==> config.mk <==
export PLATFORM = ihp-sg13g2
export DESIGN_NAME = mul_add_seq_flat
export DESIGN_NICKNAME = d
export VERILOG_FILES = /design/src/rtl/mul_add_seq_pkg.sv /design/src/rtl/mul_add_seq_if.sv /design/src/rtl/mul_add_seq_step.sv /design/src/rtl/mul_add_seq.sv /design/src/flat_wrapper.sv
export SDC_FILE = /design/constraint.sdc
export NUM_CORES = 1
export LEC_CHECK = 0
export BUFFER_PORTS_ARGS = -buffer_cell sg13g2_buf_2
export CAP_MARGIN = 20
export CORE_UTILIZATION = 55
export DETAILED_ROUTE_END_ITERATION = 7
export GPL_ROUTABILITY_DRIVEN = 0
export PLACE_DENSITY_LB_ADDON = 0.3
export SYNTH_ARGS = -nofsm -noshare
export SYNTH_HDL_FRONTEND = slang
export SYNTH_SLANG_ARGS = --single-unit
==> constraint.sdc <==
create_clock -name clk -period 4.5 [get_ports clk]
set_clock_uncertainty 0.15 [all_clocks]
set_input_delay 0 -clock clk [delete_from_list [all_inputs] [get_ports clk]]
set_output_delay 0 -clock clk [all_outputs]
set_load 0.01 [all_outputs]
==> src/rtl/mul_add_seq_pkg.sv <==
// mul_add_seq_pkg
// Shared constants and types for the shift-and-add multiply-accumulate
// block. The width helpers are also used by div_restoring, which keeps the
// two blocks width-matched when one checks the other.
//   DEF_WA / DEF_WB : default multiplicand / multiplier widths
//   rem_width()     : remainder/addend width derived from the multiplier width
//   prod_width()    : product width derived from both operand widths
//   state_t         : FSM encoding shared by the sequential datapaths
package mul_add_seq_pkg;

  localparam int DEF_WA = 8;
  localparam int DEF_WB = 4;

  // The divider remainder is one bit wider than the divisor.
  function automatic int rem_width(input int wb);
    return wb + 1;
  endfunction

  // With WA > WB, q*b + r always fits in WA+WB bits.
  function automatic int prod_width(input int wa, input int wb);
    return wa + wb;
  endfunction

  localparam int DEF_WR = rem_width(DEF_WB);
  localparam int DEF_WP = prod_width(DEF_WA, DEF_WB);

  typedef enum logic [1:0] {
    IDLE = 2'd0,
    RUN  = 2'd1,
    DONE = 2'd2
  } state_t;

endpackage

==> src/rtl/mul_add_seq_if.sv <==
// mul_add_seq_if
// Start/busy/ready handshake and operand/result bus of mul_add_seq.
//   start : request, taken only when the block is idle or done
//   q     : multiplicand (WA bits)
//   b     : multiplier (WB bits)
//   r     : addend (WR bits)
//   p     : result (WP bits), valid while ready is high
//   busy  : iterating
//   ready : result valid, held until the next accepted start
//   count : iterations completed (WC bits)
// Modports: master drives the request side, slave is the mul_add_seq side.
interface mul_add_seq_if
  import mul_add_seq_pkg::*;
#(
  parameter int WA = DEF_WA,
  parameter int WB = DEF_WB
);

  localparam int WR = rem_width(WB);
  localparam int WP = prod_width(WA, WB);
  localparam int WC = $clog2(WB + 1);

  logic          start;
  logic [WA-1:0] q;
  logic [WB-1:0] b;
  logic [WR-1:0] r;
  logic [WP-1:0] p;
  logic          busy;
  logic          ready;
  logic [WC-1:0] count;

  modport master (
    output start, q, b, r,
    input  p, busy, ready, count
  );

  modport slave (
    input  start, q, b, r,
    output p, busy, ready, count
  );

endinterface

==> src/rtl/mul_add_seq_step.sv <==
// mul_add_step
// One combinational shift-and-add iteration: sum = acc + (mbit ? mcand : 0).
//   acc   : running partial sum (WP bits)
//   mcand : multiplicand already shifted into position (WP bits)
//   mbit  : current multiplier bit
//   sum   : next partial sum (WP bits, unsigned, cannot overflow)
module mul_add_step #(
  parameter int WP = 12
) (
  input  logic [WP-1:0] acc,
  input  logic [WP-1:0] mcand,
  input  logic          mbit,
  output logic [WP-1:0] sum
);

  assign sum = acc + (mbit ? mcand : '0);

endmodule

==> src/rtl/mul_add_seq.sv <==
// mul_add_seq
// Sequential multiply-accumulate p = q*b + r, one multiplier bit per clock.
// It rebuilds a dividend from the quotient, divisor and remainder of
// div_restoring, so it can check that divider or act as a small multiplier.
//   clk  : rising-edge clock
//   clrn : asynchronous active-low reset
//   bus  : mul_add_seq_if slave (start/q/b/r in, p/busy/ready/count out)
// The run always takes WB iterations, even for b = 0, so the latency from an
// accepted start to ready is fixed at WB cycles.
module mul_add_seq
  import mul_add_seq_pkg::*;
#(
  parameter int WA = DEF_WA,
  parameter int WB = DEF_WB
) (
  input  logic     clk,
  input  logic     clrn,
  mul_add_seq_if.slave bus
);

  localparam int WR = rem_width(WB);
  localparam int WP = prod_width(WA, WB);
  localparam int WC = $clog2(WB + 1);

  localparam logic [WC-1:0] LAST_ITER = WC'(WB - 1);

  state_t        state;
  logic [WP-1:0] acc;
  logic [WP-1:0] mcand;
  logic [WB-1:0] mplier;
  logic [WC-1:0] count;
  logic          busy;
  logic          ready;
  logic [WP-1:0] acc_next;

  mul_add_step #(.WP(WP)) u_step (
    .acc   (acc),
    .mcand (mcand),
    .mbit  (mplier[0]),
    .sum   (acc_next)
  );

  // Control and datapath in one block. Operands are captured only on an
  // accepted start (IDLE or DONE); in RUN a start is ignored. The edge that
  // completes iteration WB moves to DONE and swaps busy for ready in the same
  // cycle, so the two flags are never high together.
  always_ff @(posedge clk or negedge clrn) begin
    if (!clrn) begin
      state  <= IDLE;
      acc    <= '0;
      mcand  <= '0;
      mplier <= '0;
      count  <= '0;
      busy   <= 1'b0;
      ready  <= 1'b0;
    end else begin
      case (state)
        IDLE, DONE: begin
          if (bus.start) begin
            acc    <= WP'(bus.r);
            mcand  <= WP'(bus.q);
            mplier <= bus.b;
            count  <= '0;
            busy   <= 1'b1;
            ready  <= 1'b0;
            state  <= RUN;
          end
        end
        RUN: begin
          acc    <= acc_next;
          mcand  <= mcand << 1;
          mplier <= mplier >> 1;
          count  <= count + WC'(1);
          if (count == LAST_ITER) begin
            busy  <= 1'b0;
            ready <= 1'b1;
            state <= DONE;
          end
        end
        default: begin
          state <= IDLE;
        end
      endcase
    end
  end

  // Partial sums show on p during RUN; only ready qualifies them.
  assign bus.p     = acc;
  assign bus.busy  = busy;
  assign bus.ready = ready;
  assign bus.count = count;

endmodule

==> src/flat_wrapper.sv <==
// flat-port wrapper written by rule: the top's interface ports become plain ports
module mul_add_seq_flat import mul_add_seq_pkg::*;
#(
  parameter int WA = DEF_WA,
  parameter int WB = DEF_WB
)
  (clk, clrn, bus_start, bus_q, bus_b, bus_r, bus_p, bus_busy, bus_ready, bus_count);
  mul_add_seq_if #(.WA(WA), .WB(WB)) bus_i ();
  input  logic clk;
  input  logic clrn;
  input wire logic [$bits(bus_i.start)-1:0] bus_start;
  input wire logic [$bits(bus_i.q)-1:0] bus_q;
  input wire logic [$bits(bus_i.b)-1:0] bus_b;
  input wire logic [$bits(bus_i.r)-1:0] bus_r;
  output wire logic [$bits(bus_i.p)-1:0] bus_p;
  output wire logic [$bits(bus_i.busy)-1:0] bus_busy;
  output wire logic [$bits(bus_i.ready)-1:0] bus_ready;
  output wire logic [$bits(bus_i.count)-1:0] bus_count;
  assign bus_i.start = bus_start;
  assign bus_i.q = bus_q;
  assign bus_i.b = bus_b;
  assign bus_i.r = bus_r;
  assign bus_p = bus_i.p;
  assign bus_busy = bus_i.busy;
  assign bus_ready = bus_i.ready;
  assign bus_count = bus_i.count;
  mul_add_seq #(.WA(WA), .WB(WB)) u_core (.clk(clk), .clrn(clrn), .bus(bus_i));
endmodule
; ---- Word level (Yosys, flattened, before mapping)
; Cells that the tools add are included.
[classes]
mux = 18
n_eq_ne = 5
reduce_logical = 6
addsub = 2
[op_table]
columns = operator, n
row1 = one-hot mux 12 bit (2 select lines), 2
row2 = two-way mux 12 bit, 3
row3 = adder 12 bit, 1
row4 = one-hot mux 4 bit (2 select lines), 1
row5 = one-hot mux 3 bit (2 select lines), 1
row6 = two-way mux 1 bit, 4
row7 = two-way mux 2 bit, 2
row8 = two-way mux 4 bit, 1
row9 = one-hot mux 1 bit (2 select lines), 2
row10 = one-hot mux 2 bit (2 select lines), 1
row11 = AND reduction 2 bit, 2
row12 = adder 3 x 1 -> 3 bit (second input constant), 1
row13 = equality test 3 x 2 -> 1 bit (second input constant), 1
row14 = two-way mux 3 bit, 1
row15 = AND reduction 3 bit, 1
row16 = equality test 2 x 1 -> 1 bit (second input constant), 1
row17 = equality test 2 bit (second input constant), 1
row18 = logical NOT 2 bit, 1
row19 = inequality test 2 x 1 -> 1 bit (second input constant), 1
row20 = inequality test 2 bit (second input constant), 1
row21 = nonzero test 2 bit, 1
row22 = OR reduction 2 bit, 1
[word_totals]
wordCells = 38
output_inout_bits = 17
reg_bits = 35
in_bits = 20

; ---- Logic depth before layout (Yosys ltp)
[depth]
depth_word = 4
depth_mapped = 8
mapped_depth_nobuf = 8

; ---- By module
; From an unflattened synthesis, not the netlist that was laid out.
[hier_totals]
hier_cells = 232
area_unflattened_um2 = 3877.3
[by_module_without_submodules]
columns = mod, instances, seq_area_each_um2, cells_per_inst, area_each_um2
row1 = mul_add_seq, 1, 1714.6, 132, 2866.8
row2 = mul_add_step, 1, 0.0, 100, 1010.5

; ---- Worst setup path after synthesis
; No wires, ideal clock.
[synth_path]
path_type = register to register
from = register u_core.acc[1], in the netlist u_core.bus.p[1]
to = register u_core.acc[9], in the netlist u_core.bus.p[9]
t_arrival_ps = 1239
required_ps = 4222
slack_ps = 2983
setup_time_ps = 128
path_buffers = 0
path_stages_with_launch = 9
period_less_slack_ps = 1517
path_cell_list = dfrbpq_1 > a22oi_1 > nor4_2 > or2_2 > a221oi_1 > o21ai_1 > nand3b_1 > xor2_1 > o21ai_1
[synth_between]
elab_chain_len = 2
[synth_rtl]
columns = element, line_no
row1 = from (decl), mul_add_seq.sv:28  ; logic [WP-1:0] acc;
row2 = from (signal assigned), mul_add_seq.sv:60  ; acc <= WP'(bus.r);
row3 = from (signal assigned), mul_add_seq.sv:70  ; acc <= acc_next;
row4 = adder 12 bit, mul_add_seq_step.sv:16  ; assign sum = acc + (mbit ? mcand : '0);
row5 = one-hot mux 12 bit (2 select lines), mul_add_seq.sv:57  ; case (state)
; No other way between the ends.
; A chain may end at the register's enable or synchronous reset.

; ---- Worst setup path after layout
[layout_path]
from = register u_core.acc[0], in the netlist u_core.bus.p[0]
to = register u_core.acc[4], in the netlist u_core.bus.p[4]
; The elaborated chain is that of the path after synthesis.

==> summary.md <==
| Metric | Value |
|---|---|
| Post-synthesis cell area | `0.00388 sq mm` |
| Maximum vdd drop | `0.00260 V` |
| Clock buffer depth | `2` |
| Seq cells post-synth | `35` |
| Sink Count | `35` |
| Row count | `21` |
| Slew HR | `88.5%` |
| Static Leakage | `146 nW` |
| DRC | `0` |
| Die height | `119 um` |
| Critical path class | `reg -> reg` |
| Layout Area Growth over Synthesis | `22.8%` |
| Fmax achieved | `0.553 GHz` |
| Hold Slack | `143 ps` |
| Starting Density | `58.6%` |
| RSZ-0062 raised after global routing | `false` |
| PwrDens | `288 mW/mm^2` |
| Root Driver | `buf_4` |
| Hold WC Path Type | `reg -> reg` |
| CP max-delay cell | `dlygate4sd3_1` |
| Via count | `2176` |
| CP Data Required Time | `4460 ps` |
| Seq/Total Area, Yosys | `44.2%` |
| Final Setup Violations | `0` |
| Outcome | `complete, no violations` |
| CTS tree | `done` |
| # diodes | `0` |
| Max_cap viols | `0` |
| Clk slew on worst S/H paths | `40 ps` |
| Syn avg cell area | `14.4 sq um` |
| Comb power frac | `38.7%` |
| H-Tree Depth | `3` |
| WL/cell | `22.0 um` |
| Final-report max-slew violation count | `0` |
| Share of post-route cells with drive strength above 1 | `13.7%` |
| Port bufs | `36` |
| GRT Total Usage | `7.78%` |
| Grt ovf | `0` |
| Tap Cells | `0` |
| Vias in the first global route | `2147` |
| Fill cells | `310` |
| Global-route wire length before repair | `12500 um` |
| Clock latency at the later pin of the worst-skew pair | `230 ps` |
| R2R Setup Slk | `2690 ps` |
| Vias per std cell | `6.22` |
| Max-fanout violation count | `0` |
| Largest net degree at the start of global routing | `9` |
| Initial antenna violation count | `0` |
| Critical path arrival | `1770 ps` |
| Final critical-path required period | `1810 ps` |
| Internal | `0.892 mW` |
| Post-Route WL | `7700 um` |
| Die width | `119 um` |
| Reg power frac | `50.0%` |
| CP Max Fanout | `5` |
| Die area | `0.0142 sq mm` |
| Post-CTS Setup Bufs | `0` |
| Final TNS setup | `0 ps` |
| CTS buffer count | `9` |
| Switching Power | `0.478 mW` |
| DP HPWL | `5660 um` |
| Clk network pwr share | `11.3%` |
| Crit-path max cell delay | `390 ps` |
| Worst setup EP type | `flop` |
| Startpoint Class | `flop` |
| Detail Route Antenna Nets | `0` |
| IO Pins | `37` |
| Final hold violation count | `0` |
| Post-Syn Instances | `269` |
| Worst Tran Pin Value | `289 ps` |
| Tot Pwr | `1.37 mW` |
| Iter 0 DRT Violations | `124` |
| Iteration count of the initial detailed-routing pass | `4` |
| Syn_nets | `289` |
| Crit-path cells | `a22oi_1, nor4_2, or2_2, xnor2_1, nor2_1, nand3_1, o21ai_1, dlygate4sd3_1, a21oi_1` |
| Final worst path period share | `40.2%` |
| Cell variety after synth | `27` |
| NumNets Final | `367` |
| Yosys Warn Count | `1` |
| Core area | `0.00663 sq mm` |
| Switching portion of total power | `34.9%` |
final cells by class:
type	count	area, sq um	share of cell area, %
clock buffers	9	131	2.74
inverters	19	103	2.17
multi-input cells	201	1950	40.8
repair buffers	81	844	17.7
flip-flops and latches	35	1710	36.0
clock inverters	5	27.2	0.571
per-stage QoR:
step | util, % | setup slack, ps | area, sq um | cells
after floorplan | - | 2980 | 3880 | 269
after global routing | 71.9 | 2600 | 4770 | 350
final | 71.9 | 2690 | 4770 | 350
after CTS | 71.9 | 2740 | 4770 | 350
after detailed placement | 64.3 | 2820 | 4270 | 315
after global placement | 64.3 | 2920 | 4270 | 315
logic make-up (layout without fill, tap and decap cells):
group	Yosys count	after routing	share of synthesized area (%)
xor+xnor	14	14	5.23
buf+inv	33	114	5.70
mux	1	1	0.467
simple gates	96	96	21.8
flops	35	35	44.2
compound gates	90	90	22.6
timing repair:
action	in CTS	in global routing
hold buffers	21	0
hold endpoints to repair	21	0
gates resized for setup	0	0
layout by cell type, fill, tap and decap left out, types with 4 or more instances in the layout:
cell,n
o21ai_1,42
buf_2,36
dfrbpq_1,35
a21oi_1,26
inv_1,24
buf_1,24
nand2_1,23
dlygate4sd3_1,21
nor2_1,19
a22oi_1,13
and2_1,11
nand3_1,10
buf_4,9
nor3_1,8
xnor2_1,8
a21o_1,6
xor2_1,6
or2_1,4
state kept, by name (all words and copies together), names as in the netlist:
| name | count |
|---|---|
| u_core.mcand | 12 |
| u_core.bus.busy | 1 |
| u_core.state | 2 |
| u_core.mplier | 4 |
| u_core.bus.p | 12 |
| u_core.bus.ready | 1 |
| u_core.bus.count | 3 |
worst paths after layout:
kind | from | endpoint | cells after the start
max | u_core.bus.p[0] | u_core.bus.p[4] | 9
min | u_core.mplier[2] | u_core.mplier[1] | 2
max reg2reg | u_core.bus.p[0] | u_core.bus.p[4] | 9
min reg2reg | u_core.mplier[2] | u_core.mplier[1] | 2
max in group asynchronous | clrn | u_core.bus.p[5] | 5
min in group asynchronous | clrn | u_core.bus.count[2] | 2
power by group through the flow:
stage               Combinational, mW  Sequential (mW)  Clock [mW]
finish                          0.531            0.686       0.154
global placement                0.493            0.686           0
floorplan                       0.356            0.677           0
global route                    0.591            0.700       0.173
CTS                             0.524            0.685       0.157
detailed placement              0.504            0.691           0
routing by layer:
metal | global-route usage (%) | vias up | wire, um
Metal1 | - | 1125 | -
Metal2 | 21.1 | 978 | 4090
Metal3 | 11.3 | 71 | 3200
Metal4 | 0 | 2 | 397
Metal5 | 0 | - | 7
cell usage after synthesis, drive strengths merged:
library cell,n,area (sq um)
a21o,6,76.2
a21oi,26,236
a221oi,3,43.5
a22oi,13,141
and2,11,99.8
and3,3,38.1
and4,1,14.5
buf,14,118
dfrbpq,35,1710
inv,19,103
mux2,1,18.1
nand2,23,167
nand2b,3,27.2
nand3,10,90.7
nand3b,3,38.1
nand4,2,21.8
nor2,19,138
nor2b,3,27.2
nor3,8,72.6
nor4,4,54.4
o21ai,42,381
or2,6,58.1
xnor2,8,116
xor2,6,87.1
worst max-delay path, delay by kind of cell (launching register included):
family                    cells  cell delay (ps)
AOI/OAI and AO/OA             3              230
xor gates and xnor gates      1               70
buffers and inverters         1              390
DFF                           1              240
and+or+nand+nor               4              610
Note: power is estimated with default switching activity, not from simulation.
